## config.mk

```make
export PLATFORM = asap7
export DESIGN_NAME = note_detector
export DESIGN_NICKNAME = d
export VERILOG_FILES = /design/src/rtl/note_detector.sv
export SDC_FILE = /design/constraint.sdc
export NUM_CORES = 1
export LEC_CHECK = 0
export BUFFER_PORTS_ARGS = -buffer_cell BUFx2_ASAP7_75t_R
export CAP_MARGIN = 20
export CORE_ASPECT_RATIO = 1.2
export CORE_MARGIN = 3
export CORE_UTILIZATION = 43
export CORNER = TC
export DETAILED_ROUTE_END_ITERATION = 16
export PLACE_DENSITY_LB_ADDON = 0.08
export SKIP_CTS_REPAIR_TIMING = 1
export SLEW_MARGIN = 15
export SYNTH_ARGS = -nofsm -noshare
export SYNTH_HDL_FRONTEND = slang
export SYNTH_SLANG_ARGS = --single-unit
export TNS_END_PERCENT = 20
```

## constraint.sdc

```tcl
# times in ps, capacitances in fF
create_clock -name clk -period 900 [get_ports clk]
set_input_delay 45 -clock clk [delete_from_list [all_inputs] [get_ports clk]]
set_output_delay 45 -clock clk [all_outputs]
set_load 0.5 [all_outputs]
```

## src/rtl/note_detector.sv

```systemverilog
// note_detector: times the squared-up mic period and reports one of eight notes (C4..C5) one-hot.
// Latency: 4 clk from an audio_sq rise to a note_array/note_new change; free-running, no backpressure.
// NOTE_HOLD_EN defined: the last note stays displayed across a silence timeout instead of clearing.
`timescale 1ns/1ps
module note_detector #(
    parameter int CNT_W      = 18,
    parameter int STABLE_CNT = 4
) (
    input  logic       clk,
    input  logic       reset,
    input  logic       audio_sq,
    output logic [7:0] note_array,
    output logic       note_new
);
    localparam logic [CNT_W-1:0] CNT_MAX = {CNT_W{1'b1}};
    localparam logic [CNT_W-1:0] CNT_ONE = CNT_W'(1);
    localparam logic [3:0]       STABLE  = 4'(STABLE_CNT);

    // Bins tile the period axis, so each lower edge is the next shorter note's upper edge.
    localparam logic [CNT_W-1:0] C5_LO = CNT_W'(92715);
    localparam logic [CNT_W-1:0] B4_LO = CNT_W'(98397);
    localparam logic [CNT_W-1:0] A4_LO = CNT_W'(107437);
    localparam logic [CNT_W-1:0] G4_LO = CNT_W'(120593);
    localparam logic [CNT_W-1:0] F4_LO = CNT_W'(135361);
    localparam logic [CNT_W-1:0] E4_LO = CNT_W'(147428);
    localparam logic [CNT_W-1:0] D4_LO = CNT_W'(160975);
    localparam logic [CNT_W-1:0] C4_LO = CNT_W'(180689);
    localparam logic [CNT_W-1:0] C4_HI = CNT_W'(201537);

    typedef enum logic {
        IDLE    = 1'b0,
        MEASURE = 1'b1
    } state_t;

    state_t           state;
    logic [CNT_W-1:0] cnt;
    logic             sync1;
    logic             sync2;
    logic             sync2_q;
    logic             edge_det;
    logic [7:0]       cand;
    logic [3:0]       match_cnt;
    logic [7:0]       bin;
    logic [3:0]       next_match;

    function automatic logic in_bin(input logic [CNT_W-1:0] p,
                                    input logic [CNT_W-1:0] lo,
                                    input logic [CNT_W-1:0] hi);
        return (p >= lo) && (p < hi);
    endfunction

    // cnt holds the period length exactly in the cycle edge_det is seen.
    assign bin = {in_bin(cnt, C5_LO, B4_LO),
                  in_bin(cnt, B4_LO, A4_LO),
                  in_bin(cnt, A4_LO, G4_LO),
                  in_bin(cnt, G4_LO, F4_LO),
                  in_bin(cnt, F4_LO, E4_LO),
                  in_bin(cnt, E4_LO, D4_LO),
                  in_bin(cnt, D4_LO, C4_LO),
                  in_bin(cnt, C4_LO, C4_HI)};

    always_comb begin
        next_match = 4'd1;
        if (bin == cand) begin
            next_match = (match_cnt >= STABLE) ? STABLE : match_cnt + 4'd1;
        end
    end

    always_ff @(posedge clk or negedge reset) begin
        if (!reset) begin
            sync1    <= 1'b0;
            sync2    <= 1'b0;
            sync2_q  <= 1'b0;
            edge_det <= 1'b0;
        end else begin
            sync1    <= audio_sq;
            sync2    <= sync1;
            sync2_q  <= sync2;
            edge_det <= sync2 & ~sync2_q;
        end
    end

    always_ff @(posedge clk or negedge reset) begin
        if (!reset) begin
            state      <= IDLE;
            cnt        <= '0;
            cand       <= 8'h00;
            match_cnt  <= 4'd0;
            note_array <= 8'h00;
            note_new   <= 1'b0;
        end else begin
            note_new <= 1'b0;
            case (state)
                IDLE: begin
                    cnt <= '0;
                    if (edge_det) begin
                        state <= MEASURE;
                        cnt   <= CNT_ONE;
                    end
                end
                MEASURE: begin
                    // An edge coinciding with saturation wins; its period is out of range anyway.
                    if (edge_det) begin
                        cnt <= CNT_ONE;
                        if (bin == 8'h00) begin
                            cand      <= 8'h00;
                            match_cnt <= 4'd0;
                        end else begin
                            cand      <= bin;
                            match_cnt <= next_match;
                            if (next_match == STABLE && bin != note_array) begin
                                note_array <= bin;
                                note_new   <= 1'b1;
                            end
                        end
                    end else if (cnt == CNT_MAX) begin
                        state     <= IDLE;
                        cnt       <= '0;
                        cand      <= 8'h00;
                        match_cnt <= 4'd0;
`ifdef NOTE_HOLD_EN
`else
                        if (note_array != 8'h00) begin
                            note_array <= 8'h00;
                            note_new   <= 1'b1;
                        end
`endif
                    end else begin
                        cnt <= cnt + CNT_ONE;
                    end
                end
                default: state <= IDLE;
            endcase
        end
    end

endmodule

```

---- After elaboration in Yosys (flattened, before gate mapping) ----
Index checks and enable logic that the tools add are counted.
operators by class
  $add $sub $neg .......................... 2
  order comparisons ....................... 17
  eq/ne operators ......................... 6
  muxes and demuxes ....................... 27
  bitwise logic cells ..................... 3
  reduce and logical (&&, ||, !) cells .... 15
operator list
  cell                                                                 number
  < comparator 18 bit, second input constant                           5
  greater-or-equal comparator 18 x 17 -> 1 bit, second input constant  4
  greater-or-equal comparator 18 bit, second input constant            4
  two-way mux 8 bit                                                    8
  < comparator 18 x 17 -> 1 bit, second input constant                 3
  two-way mux 18 bit                                                   2
  case mux 18 bit (2 select lines)                                     1
  two-way mux 4 bit                                                    5
  adder 18 x 1 -> 18 bit, second input constant                        1
  equality test 18 bit, second input constant                          1
  two-way mux 1 bit                                                    10
  logical AND 1 bit                                                    9
  equality test 8 bit                                                  1
  logical NOT 8 bit                                                    1
  != test 8 bit                                                        1
  nonzero test 8 bit                                                   1
  AND reduction 5 bit                                                  1
  adder 4 x 1 -> 4 bit, second input constant                          1
  equality test 4 x 3 -> 1 bit, second input constant                  1
  greater-or-equal comparator 4 x 3 -> 1 bit, second input constant    1
  nonzero test 2 bit                                                   2
  != test 2 x 1 -> 1 bit, second input constant                        1
  != test 2 bit, second input constant                                 1
  NOT 1 bit                                                            2
  other kinds (3)                                                      3
storage, ports and cells
  register bits after elaboration ......... 44
  input port bits ......................... 3
  logic and storage cells ................. 80

---- Longest topological paths before layout ----
Gate-level depths: netlist (run 1).
  depth in word-level cells ............... 10
  gate-level depth with buffers ........... 12
  depth with buffers taken out ............ 9

---- Least setup slack after synthesis (run 1) ----
No wires, ideal clock.
  kind .................................... flip-flop to flip-flop
  start point ............................. reg cnt[13]
  end point ............................... reg note_array[6]
  setup time .............................. 27.6 ps
  data arrival time ....................... 435.7 ps
  path slack .............................. 436.6 ps
  cell stages (with the launch flop) ...... 13
  buffers on the path ..................... 3
  period minus slack after synthesis ...... 463.4 ps
  cells stage by stage .................... DFFASRHQNx1 -> BUFx2 -> OR4x1 -> OR4x1 -> AOI21x1 -> OR2x2 -> BUFx2 -> XOR2x2 -> OR4x1 -> OR3x1 -> OR3x1 -> BUFx4f -> OAI21x1
between the ends
  longest elaborated chain between the ends .. 8
ends and longest elaborated chain
  item                                                        RTL line  RTL
  start, declared                                             36        logic [CNT_W-1:0] cnt;
  start signal, assigned                                      129       cnt <= cnt + CNT_ONE;
  greater-or-equal comparator 18 bit (tied with other cells)  49        return (p >= lo) && (p < hi);
  logical AND 1 bit                                           49
  equality test 8 bit                                         64        if (bin == cand) begin
  two-way mux 4 bit                                           64
  equality test 4 x 3 -> 1 bit                                111       if (next_match == STABLE && bin != note_array) begin
  logical AND 1 bit                                           111
  != test 2 x 1 -> 1 bit (no source line)                     --
  AND reduction 5 bit (no source line)                        --
  end signal, assigned                                        112       note_array <= bin;
  end, declared                                               12        output logic [7:0] note_array,
Several ways; a longest one is shown, not always the timed one. The select of a mux whose other input is x is not followed.
A chain may end at the register's enable or synchronous reset.

---- Worst setup path after layout (run 1) ----
  start point ............................. reg cnt[9]
  end point ............................... reg note_array[5]
The elaborated chain is that of the path after synthesis.

==> impl_results.html, run 1 <==
<table>
<tr><th>Metric</th><th>Value</th></tr>
<tr><th colspan="2">Detailed routing</th></tr>
<tr><td>Final wirelength</td><td>894 µm</td></tr>
<tr><td>DRT M2 WL</td><td>approximately 340 µm</td></tr>
<tr><td>Routed vias/inst</td><td>about 7</td></tr>
<tr><td>M3 wire length</td><td>496 µm</td></tr>
<tr><td>Uppermost layer routed</td><td>M5</td></tr>
<tr><td>Number of detailed-routing iterations run before antenna repair</td><td>2</td></tr>
<tr><td>Final ANT Viol Nets</td><td>0</td></tr>
<tr><td>Number of remaining DRC errors</td><td>0</td></tr>
<tr><td>Via count</td><td>2999</td></tr>
<tr><td>Wirelength per Cell</td><td>2.04 µm</td></tr>
<tr><td>M4 wire length</td><td>~41 µm</td></tr>
<tr><td>Iter 0 DRT Violations</td><td>84</td></tr>
<tr><th colspan="2">Placed design</th></tr>
<tr><td>Post-Place Cell Area</td><td>47.2 µm²</td></tr>
<tr><td>Number of buffers added on ports</td><td>11</td></tr>
<tr><td>Placer Congestion</td><td>0.562</td></tr>
<tr><td>Estimated wirelength of the detail-placed design</td><td>666 µm</td></tr>
<tr><td>DP Cell Count</td><td>429</td></tr>
<tr><th colspan="2">Logic synthesis</th></tr>
<tr><td>Dominant synthesized flop cell</td><td>DFFASRHQNx1</td></tr>
<tr><td>Cell Area, Synth</td><td>44.6 µm²</td></tr>
<tr><td>Netlist cell types</td><td>35</td></tr>
<tr><td>Async set-or-reset flop fraction in the synthesized netlist</td><td>1.00</td></tr>
<tr><td>Cell count after synthesis</td><td>322</td></tr>
<tr><td>YS warnings</td><td>1</td></tr>
<tr><td>Proportion of netlist area held by the largest area contributor</td><td>0.365</td></tr>
<tr><td>Share of synthesized area occupied by flip-flops and latches</td><td>0.365</td></tr>
<tr><td>Top cells by area, synth</td><td>DFFASRHQNx1 37%, OR2x2 4.9%, AND3x1 4.5%, NAND2x1 4.1%, OAI21x1 3.4%</td></tr>
<tr><td>Average cell area after synthesis</td><td>0.139 µm²</td></tr>
<tr><td>Library cell with the largest summed area after synthesis</td><td>DFFASRHQNx1</td></tr>
<tr><td>Register bit count reported by yosys</td><td>between 40 and 50</td></tr>
<tr><th colspan="2">Finish</th></tr>
<tr><td>Layout overhead on the synthesized area</td><td>7.71%</td></tr>
<tr><td>Number of nets in the finished design</td><td>361</td></tr>
<tr><td>Reg area</td><td>16.3 µm²</td></tr>
<tr><td>Share of post-route cells with drive strength above 1</td><td>0.273</td></tr>
<tr><td>Final design area excluding fillers</td><td>48.1 µm²</td></tr>
<tr><td>Inserted Diodes</td><td>0</td></tr>
<tr><td>Filler Cells Inserted</td><td>575</td></tr>
<tr><td>Core utilization of the finished layout</td><td>0.482</td></tr>
<tr><td>Multi-input logic area</td><td>24.6 µm²</td></tr>
<tr><td>Count of non-filler cells in the finished layout</td><td>439</td></tr>
<tr><th colspan="2">Floorplanning</th></tr>
<tr><td>Row Count</td><td>40</td></tr>
<tr><td>Overall die area</td><td>262 µm²</td></tr>
<tr><td>Top-Level Pins</td><td>12</td></tr>
<tr><td>Die span in x</td><td>15.3 µm</td></tr>
<tr><td>CORE AREA</td><td>between 90 and 100 µm²</td></tr>
<tr><td>Die boundary height</td><td>17.2 µm</td></tr>
<tr><td>Initial Utilization</td><td>0.447</td></tr>
<tr><th colspan="2">GRT</th></tr>
<tr><td>Pin count of the biggest net entering global routing</td><td>44</td></tr>
<tr><td>Aggregate global routing overflow</td><td>0</td></tr>
<tr><td>Vias in the first global route</td><td>~2800</td></tr>
<tr><td>Global-route wire length before repair</td><td>1450 µm</td></tr>
<tr><td>Total global-route track usage</td><td>0.0416</td></tr>
<tr><th colspan="2">Clock network</th></tr>
<tr><td>Clock sinks</td><td>43</td></tr>
<tr><td>H-tree depth</td><td>2</td></tr>
<tr><td>Clock root cell</td><td>BUFx4</td></tr>
<tr><td>CTS max path bufs</td><td>2</td></tr>
<tr><td>Clock slew at reported path FFs</td><td>25 ps</td></tr>
<tr><td>CTS tree</td><td>done</td></tr>
<tr><td>Number of CTS-inserted buffers</td><td>5</td></tr>
<tr><td>Worst skew pair latency</td><td>58 ps</td></tr>
<tr><th colspan="2">Timing</th></tr>
<tr><td>Final setup vio count</td><td>0</td></tr>
<tr><td>Period minus WS final</td><td>~510 ps</td></tr>
<tr><td>Post-route clock skew</td><td>3.67 ps</td></tr>
<tr><td>Period utilisation layout</td><td>0.565</td></tr>
<tr><td>Worst rel slew slack</td><td>0.396</td></tr>
<tr><td>Fin. max-slew vios</td><td>0</td></tr>
<tr><td>Pin slew with the least headroom to its limit</td><td>193 ps</td></tr>
<tr><td>Hold violation count in the final report</td><td>0</td></tr>
<tr><td>Final TNS setup</td><td>0 ps</td></tr>
<tr><td>Unrepaired setup endpoints after global routing</td><td>false</td></tr>
<tr><td>Highest Clock Rate</td><td>1970 MHz</td></tr>
<tr><th colspan="2">Worst setup path</th></tr>
<tr><td>Nature of the critical path startpoint</td><td>flip-flop</td></tr>
<tr><td>Crit path from</td><td>cnt[9]$_DFF_PN0_</td></tr>
<tr><td>Worst-path maximum fanout</td><td>12</td></tr>
<tr><td>CP max stage cell</td><td>DFFASRHQNx1</td></tr>
<tr><td>Signal arrival time at the worst endpoint</td><td>548 ps</td></tr>
<tr><td>Critical register-to-register path startpoint</td><td>cnt[9]$_DFF_PN0_</td></tr>
<tr><td>Cell occurring most often along the worst timing path</td><td>OR4x1</td></tr>
<tr><td>Crit path capture type</td><td>flip-flop</td></tr>
<tr><td>Required time of the critical path</td><td>939 ps</td></tr>
<tr><td>CP delay by family, top</td><td>simple AND/OR/NAND/NOR gates</td></tr>
<tr><td>Buffers &amp; Inverters on Critical Path</td><td>0</td></tr>
<tr><td>Type of the worst setup path</td><td>flip-flop to flip-flop</td></tr>
<tr><td>Worst path cell trace</td><td>OR4x1 &gt; OR4x1 &gt; AOI21x1 &gt; OR2x2 &gt; XOR2x2 &gt; OR4x1 &gt; OR3x1 &gt; OR3x1 &gt; OAI21x1</td></tr>
<tr><td>CP max stage delay</td><td>100 ps</td></tr>
<tr><th colspan="2">Pwr</th></tr>
<tr><td>Maximum ir drop on the vdd rail</td><td>993 µV</td></tr>
<tr><td>Power density of the placed cells</td><td>1980 nW/µm²</td></tr>
<tr><td>Power, Total</td><td>95.0 µW</td></tr>
<tr><td>Total leakage power</td><td>0.0382 µW</td></tr>
<tr><th colspan="2">Outcome</th></tr>
<tr><td>Outcome</td><td>completed</td></tr>
<tr><th colspan="2">Hold path</th></tr>
<tr><td>Worst Min Path Start</td><td>audio_sq</td></tr>
<tr><td>Worst min-delay path category</td><td>input pin to flip-flop</td></tr>
<tr><th colspan="2">Job</th></tr>
<tr><td>Maxcap violations</td><td>0</td></tr>
</table>
-- cells in the mapped netlist, types with 9 or more instances --
cell type / instances
AO21x1: 13
DFFASRHQNx1: 43
OAI22x1: 9
XNOR2x2: 9
BUFx3: 11
AND3x1: 23
AND4x1: 9
OAI21x1: 13
BUFx2: 9
NOR2x1: 9
INVx1: 28
OR2x2: 25
NAND2x1: 21
OR3x1: 12
OR4x1: 13
-- cell usage in the layout (no fill, tap or decap), types with 9 or more instances in the layout --
cell / netlist / routed
AND3x1: 23 / 23
AND4x1: 9 / 9
AO21x1: 13 / 13
BUFx2: 9 / 14
DFFASRHQNx1: 43 / 43
INVx1: 28 / 28
NAND2x1: 21 / 21
NOR2x1: 9 / 9
OAI21x1: 13 / 13
OAI22x1: 9 / 9
OR2x2: 25 / 25
OR3x1: 12 / 12
OR4x1: 13 / 13
TIEHIx1: 1 / 43
XNOR2x2: 9 / 9
-- through the flow --
stage / setup WS (ps) / hold WS [ps]
5_1_grt: 376 / 15.0
3_3_place_gp: 393 / 46.9
6_report: 392 / 19.1
2_1_floorplan: 437 / 23.8
4_1_cts: 395 / -16.2
3_5_place_dp: 395 / 47.3
-- final cells by class --
class,instances,area share
multi-input combinational,224,0.513
sequential,43,0.339
tap,80,0.0485
tie,43,0.0391
inverter,28,0.0255
timing repair buffer,13,0.0197
clock buffer,6,0.0121
clock inverter,2,0.00303
-- final timing paths --
kind / to / slack, ps / depth (start not counted)
setup / recovery: note_array[5]$_DFFE_PN0P_ / 392 / 9
hold / removal: sync1$_DFF_PN0_ / 19 / 3
setup reg to reg: note_array[5]$_DFFE_PN0P_ / 392 / 9
hold reg to reg: sync2$_DFF_PN0_ / 46 / 1
max in group asynchronous: sync2_q$_DFF_PN0_ / 840 / 1
min in group asynchronous: note_array[6]$_DFFE_PN0P_ / 19 / 1
-- worst register-to-register path, delay by kind of cell (launching register included) --
kind,cells,stage delay (ps)
XOR/XNOR,1,31
AND/OR/NAND/NOR,6,306
flip-flops,1,100
AO/OA/AOI/OAI,2,53
-- kinds of logic (layout without fill, tap and decap cells) --
| family | Yosys count | after routing | synth area share |
|---|---|---|---|
| and+or+nand+nor | 139 | 139 | 0.295 |
| AOI/OAI and AO/OA | 70 | 70 | 0.204 |
| buffers and inverters | 54 | 49 | 0.0814 |
| DFF | 43 | 43 | 0.365 |
| xor gates and xnor gates | 15 | 15 | 0.0539 |
| other | 1 | 43 | 0.000980 |
-- sequential cells by signal, indices dropped and copies added, names as in the netlist --
| register | flops |
|---|---|
| sync1 | 1 |
| sync2_q | 1 |
| cnt | 18 |
| sync2 | 1 |
| match_cnt | 3 |
| note_array | 8 |
| state | 1 |
| note_new | 1 |
| edge_det | 1 |
| cand | 8 |
-- metal layers --
metal  global-route usage  up-vias
M7                      0        -
M6                      0        0
M5                0.00758        0
M4                 0.0104       17
M3                 0.0899      108
M2                 0.0917     1706
M1                      -     1168
-- report_power, final --
part / total, µW / switching, µW / internal (µW) / leakage [µW]
Sequential: 46.9 / 8.68 / 38.2 / 0.00638
Combinational: 17.3 / 8.40 / 8.82 / 0.0310
Clock: 30.8 / 18.7 / 12.1 / 0.000819
Total: 95.0 / 35.8 / 59.2 / 0.0382
Note: power is estimated with default switching activity, not from simulation.
==> inputs of run 2 (changes only) <==
==> constraint.sdc (replaced) <==
# times in ps, capacitances in fF
create_clock -name clk -period 420 [get_ports clk]
set_input_delay 21 -clock clk [delete_from_list [all_inputs] [get_ports clk]]
set_output_delay 21 -clock clk [all_outputs]
set_load 0.5 [all_outputs]
==> impl_results.html, run 2 (same netlist as run 1, synthesis figures left out) <==
<table>
<tr><th>Metric</th><th>Value</th></tr>
<tr><th colspan="2">Outcome</th></tr>
<tr><td>Outcome</td><td>finished, violations left</td></tr>
<tr><td>Violations in the final reports</td><td>setup timing</td></tr>
<tr><th colspan="2">Pwr</th></tr>
<tr><td>Maximum ir drop on the vdd rail</td><td>1490 µV</td></tr>
<tr><td>Power density of the placed cells</td><td>4150 nW/µm²</td></tr>
<tr><td>Total leakage power</td><td>around 0.056 µW</td></tr>
<tr><th colspan="2">Worst setup path</th></tr>
<tr><td>Critical register-to-register path startpoint</td><td>cnt[8]$_DFF_PN0_</td></tr>
<tr><td>Crit path capture type</td><td>flip-flop</td></tr>
<tr><td>CP delay by family, top</td><td>simple AND/OR/NAND/NOR gates</td></tr>
<tr><td>CP max stage cell</td><td>DFFASRHQNx1</td></tr>
<tr><td>CP Depth</td><td>11</td></tr>
<tr><td>Required time of the critical path</td><td>461 ps</td></tr>
<tr><td>Worst-path maximum fanout</td><td>9</td></tr>
<tr><td>Worst path cell trace</td><td>BUFx6f &gt; OR4x1 &gt; AO211x2 &gt; AO21x2 &gt; OR2x2 &gt; XOR2x2 &gt; OR5x1 &gt; OR3x1 &gt; OR3x1 &gt; BUFx6f &gt; OAI21x1</td></tr>
<tr><td>Nature of the critical path startpoint</td><td>flip-flop</td></tr>
<tr><td>Type of the worst setup path</td><td>flip-flop to flip-flop</td></tr>
<tr><td>Reg2reg path depth</td><td>11</td></tr>
<tr><td>Signal arrival time at the worst endpoint</td><td>between 400 and 500 ps</td></tr>
<tr><td>R2R Path End</td><td>note_array[7]$_DFFE_PN0P_</td></tr>
<tr><td>CP max stage delay</td><td>72 ps</td></tr>
<tr><td>Buffers &amp; Inverters on Critical Path</td><td>2</td></tr>
<tr><td>Reg-to-reg setup timing slack</td><td>-4 ps</td></tr>
<tr><th colspan="2">Placed design</th></tr>
<tr><td>Estimated wirelength of the detail-placed design</td><td>749 µm</td></tr>
<tr><td>Worst Setup Slack post-DPL</td><td>-13.6 ps</td></tr>
<tr><td>Placer Congestion</td><td>roughly 0.57</td></tr>
<tr><td>Number of buffers added on ports</td><td>11</td></tr>
<tr><th colspan="2">Floorplanning</th></tr>
<tr><td>CORE AREA</td><td>99.7 µm²</td></tr>
<tr><td>Row Count</td><td>40</td></tr>
<tr><td>Overall die area</td><td>262 µm²</td></tr>
<tr><td>Die boundary height</td><td>roughly 17 µm</td></tr>
<tr><td>Initial Utilization</td><td>0.447</td></tr>
<tr><td>Top-Level Pins</td><td>12</td></tr>
<tr><td>Die span in x</td><td>15.3 µm</td></tr>
<tr><th colspan="2">Timing</th></tr>
<tr><td>Hold violation count in the final report</td><td>0</td></tr>
<tr><td>Fin. max-slew vios</td><td>0</td></tr>
<tr><td>Worst rel slew slack</td><td>0.385</td></tr>
<tr><td>Final critical-path setup slack</td><td>-3.53 ps</td></tr>
<tr><td>Post-route clock skew</td><td>3.77 ps</td></tr>
<tr><td>Highest Clock Rate</td><td>about 2400 MHz</td></tr>
<tr><td>Pin slew with the least headroom to its limit</td><td>197 ps</td></tr>
<tr><td>Final TNS setup</td><td>-23.8 ps</td></tr>
<tr><td>Final setup vio count</td><td>9</td></tr>
<tr><td>Period minus WS final</td><td>424 ps</td></tr>
<tr><td>Period utilisation layout</td><td>1.01</td></tr>
<tr><td>Unrepaired setup endpoints after global routing</td><td>true</td></tr>
<tr><th colspan="2">GRT</th></tr>
<tr><td>Total global-route track usage</td><td>0.0432</td></tr>
<tr><td>Pin count of the biggest net entering global routing</td><td>between 40 and 50</td></tr>
<tr><td>Vias in the first global route</td><td>3032</td></tr>
<tr><td>Global-route wire length before repair</td><td>1500 µm</td></tr>
<tr><td>Aggregate global routing overflow</td><td>0</td></tr>
<tr><th colspan="2">Detailed routing</th></tr>
<tr><td>Iter 0 DRT Violations</td><td>66</td></tr>
<tr><td>Final ANT Viol Nets</td><td>0</td></tr>
<tr><td>Number of detailed-routing iterations run before antenna repair</td><td>3</td></tr>
<tr><td>Routed vias/inst</td><td>6.38</td></tr>
<tr><td>Wirelength per Cell</td><td>1.86 µm</td></tr>
<tr><td>Via count</td><td>3278</td></tr>
<tr><td>Final wirelength</td><td>955 µm</td></tr>
<tr><td>Number of remaining DRC errors</td><td>0</td></tr>
<tr><th colspan="2">Finish</th></tr>
<tr><td>Most frequent cells in the layout</td><td>61 x BUFx3, 43 x DFFASRHQNx1, 43 x TIEHIx1, 28 x INVx1</td></tr>
<tr><td>Largest reg by FF count</td><td>cnt</td></tr>
<tr><td>Number of nets in the finished design</td><td>between 400 and 500</td></tr>
<tr><td>Largest registers</td><td>cnt x18, cand x8, note_array x8</td></tr>
<tr><td>Leading cell type in the layout, fill and taps excluded</td><td>BUFx3</td></tr>
<tr><td>Filler Cells Inserted</td><td>571</td></tr>
<tr><td>Layout overhead on the synthesized area</td><td>25.1%</td></tr>
<tr><td>Flip-flop count of the largest register, all copies and words added</td><td>18</td></tr>
<tr><td>Share of post-route cells with drive strength above 1</td><td>0.406</td></tr>
<tr><td>Inserted Diodes</td><td>0</td></tr>
<tr><th colspan="2">Clock network</th></tr>
<tr><td>Worst skew pair latency</td><td>57 ps</td></tr>
<tr><td>Clock slew at reported path FFs</td><td>between 20 and 25 ps</td></tr>
<tr><td>CTS tree</td><td>done</td></tr>
<tr><td>Clock sinks</td><td>between 40 and 50</td></tr>
<tr><td>Number of CTS-inserted buffers</td><td>5</td></tr>
<tr><td>CTS max path bufs</td><td>2</td></tr>
<tr><td>Clock root cell</td><td>BUFx4</td></tr>
<tr><td>H-tree depth</td><td>2</td></tr>
<tr><th colspan="2">Job</th></tr>
<tr><td>Maxcap violations</td><td>0</td></tr>
<tr><th colspan="2">Hold path</th></tr>
<tr><td>Worst min-delay path category</td><td>input pin to async pin</td></tr>
</table>
## run 2: cell types whose count changed in the layout (fill, tap and decap cells not counted), sizes merged
cell,previous run,this run
BUF,19,96
INV,30,28
## run 2: area by class of cell
type	instances	area, µm²	share of cell area
inverter	28	1.22	0.0219
tie	43	1.88	0.0337
clock buffer	8	0.933	0.0167
sequential	43	16.3	0.292
timing repair buffer	88	8.18	0.147
multi-input combinational	224	24.9	0.447
tap	80	2.33	0.0418
## run 2: routing by layer
layer,global-route usage,vias to the layer above,routed length (µm)
M1,-,1318,-
M2,0.0859,1845,350
M3,0.101,103,548
M4,0.00953,12,42
M5,0.00877,0,14
M6,0,0,0
M7,0,-,0
## run 2: how the worst max path moves through the flow
stage / startpoint / endpoint
after detailed placement: cnt[9]$_DFF_PN0_ / match_cnt[1]$_DFFE_PN0P_
after floorplan: cnt[13]$_DFF_PN0_ / note_array[6]$_DFFE_PN0P_
after CTS: cnt[9]$_DFF_PN0_ / note_array[7]$_DFFE_PN0P_
final: cnt[8]$_DFF_PN0_ / note_array[7]$_DFFE_PN0P_
after global routing: cnt[1]$_DFF_PN0_ / note_array[0]$_DFFE_PN0P_
after global placement: cnt[9]$_DFF_PN0_ / match_cnt[1]$_DFFE_PN0P_
## run 2: worst register-to-register path, stage by stage (launching register included)
cell and delay (ps):
DFFASRHQNx1 72, BUFx6f 30, OR4x1 40, AO211x2 27
AO21x2 29, OR2x2 29, XOR2x2 27, OR5x1 49
OR3x1 34, OR3x1 33, BUFx6f 24, OAI21x1 15
## run 2: stage by stage
step | cells | utilization | cell area, µm² | hold WS, ps | total power, µW
after floorplan | 364 | - | 46.6 | -0.163 | 142
after global placement | 493 | 0.534 | 53.2 | 26.5 | 152
after detailed placement | 493 | 0.534 | 53.2 | 26.6 | 153
after CTS | 501 | 0.543 | 54.2 | -39.6 | 231
after global routing | 514 | 0.560 | 55.8 | 10.1 | 242
final | 514 | 0.560 | 55.8 | 9.44 | 232
## run 2: power by group
group | switching (µW) | total (µW) | leakage, µW | internal [µW]
registers | 6.11 | 88.0 | 0.00638 | 81.9
logic | 34.1 | 65.3 | 0.0486 | 31.2
clock network | 38.6 | 78.4 | 0.00114 | 39.8
==> inputs of run 3 (changes only) <==
--- a/config.mk
+++ b/config.mk
@@ -9,7 +9,7 @@
 export CAP_MARGIN = 20
 export CORE_ASPECT_RATIO = 1.2
 export CORE_MARGIN = 3
-export CORE_UTILIZATION = 43
+export CORE_UTILIZATION = 30
 export CORNER = TC
 export DETAILED_ROUTE_END_ITERATION = 16
 export PLACE_DENSITY_LB_ADDON = 0.08
==> impl_results.html, run 3 (same netlist as run 1, synthesis figures left out) <==
<table>
<tr><th>Metric</th><th>Value</th></tr>
<tr><th colspan="2">Detailed routing</th></tr>
<tr><td>M3 wire length</td><td>584 µm</td></tr>
<tr><td>Final wirelength</td><td>1030 µm</td></tr>
<tr><td>Number of detailed-routing iterations run before antenna repair</td><td>4</td></tr>
<tr><td>Iter 0 DRT Violations</td><td>67</td></tr>
<tr><td>M4 wire length</td><td>33 µm</td></tr>
<tr><td>DRT M2 WL</td><td>395 µm</td></tr>
<tr><td>Via count</td><td>3332</td></tr>
<tr><td>Wirelength per Cell</td><td>between 1.5 and 2 µm</td></tr>
<tr><td>Final ANT Viol Nets</td><td>0</td></tr>
<tr><td>Routed vias/inst</td><td>6.14</td></tr>
<tr><td>Number of remaining DRC errors</td><td>0</td></tr>
<tr><th colspan="2">Finish</th></tr>
<tr><td>Largest reg by FF count</td><td>cnt</td></tr>
<tr><td>Flip-flop count of the largest register, all copies and words added</td><td>18</td></tr>
<tr><td>Largest registers</td><td>cnt x18, cand x8, note_array x8</td></tr>
<tr><td>Inserted Diodes</td><td>0</td></tr>
<tr><td>Multi-input logic area</td><td>between 20 and 25 µm²</td></tr>
<tr><td>Count of non-filler cells in the finished layout</td><td>543</td></tr>
<tr><td>Share of post-route cells with drive strength above 1</td><td>0.421</td></tr>
<tr><td>Number of nets in the finished design</td><td>450</td></tr>
<tr><td>Most frequent cells in the layout</td><td>73 x BUFx3, 43 x DFFASRHQNx1, 43 x TIEHIx1, 28 x INVx1</td></tr>
<tr><td>Layout overhead on the synthesized area</td><td>29.1%</td></tr>
<tr><td>Leading cell type in the layout, fill and taps excluded</td><td>BUFx3</td></tr>
<tr><td>Reg area</td><td>16.3 µm²</td></tr>
<tr><td>Filler Cells Inserted</td><td>around 750</td></tr>
<tr><th colspan="2">Worst setup path</th></tr>
<tr><td>Reg2reg path depth</td><td>12</td></tr>
<tr><td>CP max stage delay</td><td>64 ps</td></tr>
<tr><td>Worst-path maximum fanout</td><td>8</td></tr>
<tr><td>Nature of the critical path startpoint</td><td>flip-flop</td></tr>
<tr><td>Worst path cell trace</td><td>BUFx3 &gt; BUFx6f &gt; NOR3x1 &gt; AND5x1 &gt; AO222x2 &gt; OA21x2 &gt; XNOR2x2 &gt; OR5x1 &gt; OR3x1 &gt; OR3x1 &gt; BUFx6f &gt; OAI21x1</td></tr>
<tr><td>Crit path from</td><td>cnt[7]$_DFF_PN0_</td></tr>
<tr><td>CP delay by family, top</td><td>simple AND/OR/NAND/NOR gates</td></tr>
<tr><td>Capture point of the critical path</td><td>note_array[5]$_DFFE_PN0P_</td></tr>
<tr><td>Required time of the critical path</td><td>~460 ps</td></tr>
<tr><td>Signal arrival time at the worst endpoint</td><td>468 ps</td></tr>
<tr><td>Buffers &amp; Inverters on Critical Path</td><td>3</td></tr>
<tr><td>Crit path capture type</td><td>flip-flop</td></tr>
<tr><td>Type of the worst setup path</td><td>flip-flop to flip-flop</td></tr>
<tr><td>Reg-to-reg setup timing slack</td><td>-7 ps</td></tr>
<tr><td>CP Depth</td><td>12</td></tr>
<tr><td>CP max stage cell</td><td>DFFASRHQNx1</td></tr>
<tr><td>Critical register-to-register path startpoint</td><td>cnt[7]$_DFF_PN0_</td></tr>
<tr><td>R2R Path End</td><td>note_array[5]$_DFFE_PN0P_</td></tr>
<tr><th colspan="2">Pwr</th></tr>
<tr><td>Maximum ir drop on the vdd rail</td><td>~1700 µV</td></tr>
<tr><td>Power density of the placed cells</td><td>4130 nW/µm²</td></tr>
<tr><td>Flop pwr share</td><td>0.372</td></tr>
<tr><td>Internal power</td><td>157 µW</td></tr>
<tr><td>Power share of the clock group</td><td>0.335</td></tr>
<tr><td>Total leakage power</td><td>0.0593 µW</td></tr>
<tr><td>Part of the power in combinational logic</td><td>0.293</td></tr>
<tr><td>Fraction of power spent switching nets</td><td>0.340</td></tr>
<tr><td>Psw</td><td>just over 80 µW</td></tr>
<tr><th colspan="2">Clock network</th></tr>
<tr><td>CTS tree</td><td>done</td></tr>
<tr><td>Clock root cell</td><td>BUFx4</td></tr>
<tr><td>Number of CTS-inserted buffers</td><td>5</td></tr>
<tr><td>H-tree depth</td><td>2</td></tr>
<tr><td>Worst skew pair latency</td><td>58 ps</td></tr>
<tr><td>Clock sinks</td><td>43</td></tr>
<tr><td>Clock slew at reported path FFs</td><td>roughly 25 ps</td></tr>
<tr><td>CTS max path bufs</td><td>2</td></tr>
<tr><th colspan="2">Timing</th></tr>
<tr><td>Unrepaired setup endpoints after global routing</td><td>true</td></tr>
<tr><td>Hold violation count in the final report</td><td>11</td></tr>
<tr><td>Worst rel slew slack</td><td>0.385</td></tr>
<tr><td>Final setup vio count</td><td>9</td></tr>
<tr><td>Highest Clock Rate</td><td>2340 MHz</td></tr>
<tr><td>Fin. max-slew vios</td><td>0</td></tr>
<tr><td>Hold_ws</td><td>-4.17 ps</td></tr>
<tr><td>Post-route clock skew</td><td>around 3.7 ps</td></tr>
<tr><td>Period utilisation layout</td><td>1.02</td></tr>
<tr><td>Pin slew with the least headroom to its limit</td><td>197 ps</td></tr>
<tr><td>Period minus WS final</td><td>427 ps</td></tr>
<tr><td>Final critical-path setup slack</td><td>-6.61 ps</td></tr>
<tr><td>Final TNS setup</td><td>-43.0 ps</td></tr>
<tr><th colspan="2">Floorplanning</th></tr>
<tr><td>Die boundary height</td><td>19.4 µm</td></tr>
<tr><td>Overall die area</td><td>332 µm²</td></tr>
<tr><td>Die span in x</td><td>17.1 µm</td></tr>
<tr><td>Initial Utilization</td><td>0.311</td></tr>
<tr><td>CORE AREA</td><td>roughly 140 µm²</td></tr>
<tr><td>Top-Level Pins</td><td>12</td></tr>
<tr><td>Row Count</td><td>48</td></tr>
<tr><th colspan="2">GRT</th></tr>
<tr><td>Global-route wire length before repair</td><td>1630 µm</td></tr>
<tr><td>Vias in the first global route</td><td>3131</td></tr>
<tr><td>Aggregate global routing overflow</td><td>0</td></tr>
<tr><td>Pin count of the biggest net entering global routing</td><td>44</td></tr>
<tr><td>Total global-route track usage</td><td>0.0379</td></tr>
<tr><th colspan="2">Outcome</th></tr>
<tr><td>Violations in the final reports</td><td>hold timing, setup timing</td></tr>
<tr><td>Outcome</td><td>finished, violations left</td></tr>
<tr><th colspan="2">Job</th></tr>
<tr><td>Maxcap violations</td><td>0</td></tr>
<tr><th colspan="2">Placed design</th></tr>
<tr><td>Number of buffers added on ports</td><td>11</td></tr>
<tr><td>Worst Setup Slack post-DPL</td><td>-20.3 ps</td></tr>
<tr><td>DP Cell Count</td><td>520</td></tr>
<tr><td>Placer Congestion</td><td>around 0.52</td></tr>
<tr><td>Estimated wirelength of the detail-placed design</td><td>807 µm</td></tr>
<tr><th colspan="2">Hold path</th></tr>
<tr><td>Worst min-delay path category</td><td>input pin to async pin</td></tr>
</table>
## run 3: power groups by stage
stage          clock [µW]  combinational (µW)  sequential, µW
6_report             79.7                69.8            88.4
4_1_cts              82.8                69.8            88.5
5_1_grt              86.7                73.9            89.2
3_3_place_gp            0                69.7            90.9
3_5_place_dp            0                69.6            91.0
2_1_floorplan           0                54.3            87.8
## run 3: per-layer routing
layer	global-route usage	part of all wire	vias to the layer above
M5	0.00852	0.015	0
M7	0	0	-
M1	-	-	1345
M2	0.0758	0.38	1902
M4	0.0102	0.032	13
M6	0	0	0
M3	0.0865	0.57	72
## run 3: through the flow
stage / power (µW) / area (µm²) / utilization
6_report: 238 / 57.6 / 0.401
3_3_place_gp: 161 / 54.9 / 0.382
3_5_place_dp: 161 / 54.9 / 0.382
2_1_floorplan: 142 / 46.6 / -
4_1_cts: 241 / 55.7 / 0.389
5_1_grt: 250 / 57.6 / 0.401
## run 3: how the worst min path moves through the flow
stage / from / end
finish: reset / note_array[5]$_DFFE_PN0P_
global route: reset / note_array[7]$_DFFE_PN0P_
CTS: audio_sq / sync1$_DFF_PN0_
detailed placement: audio_sq / sync1$_DFF_PN0_
global placement: audio_sq / sync1$_DFF_PN0_
floorplan: reset / cand[0]$_DFFE_PN0P_
## run 3: layout make-up
class	count	area share
timing repair buffer	102	0.167
clock buffer	7	0.0154
inverter	28	0.0213
tap	96	0.0486
tie	43	0.0327
multi-input combinational	224	0.432
sequential	43	0.283
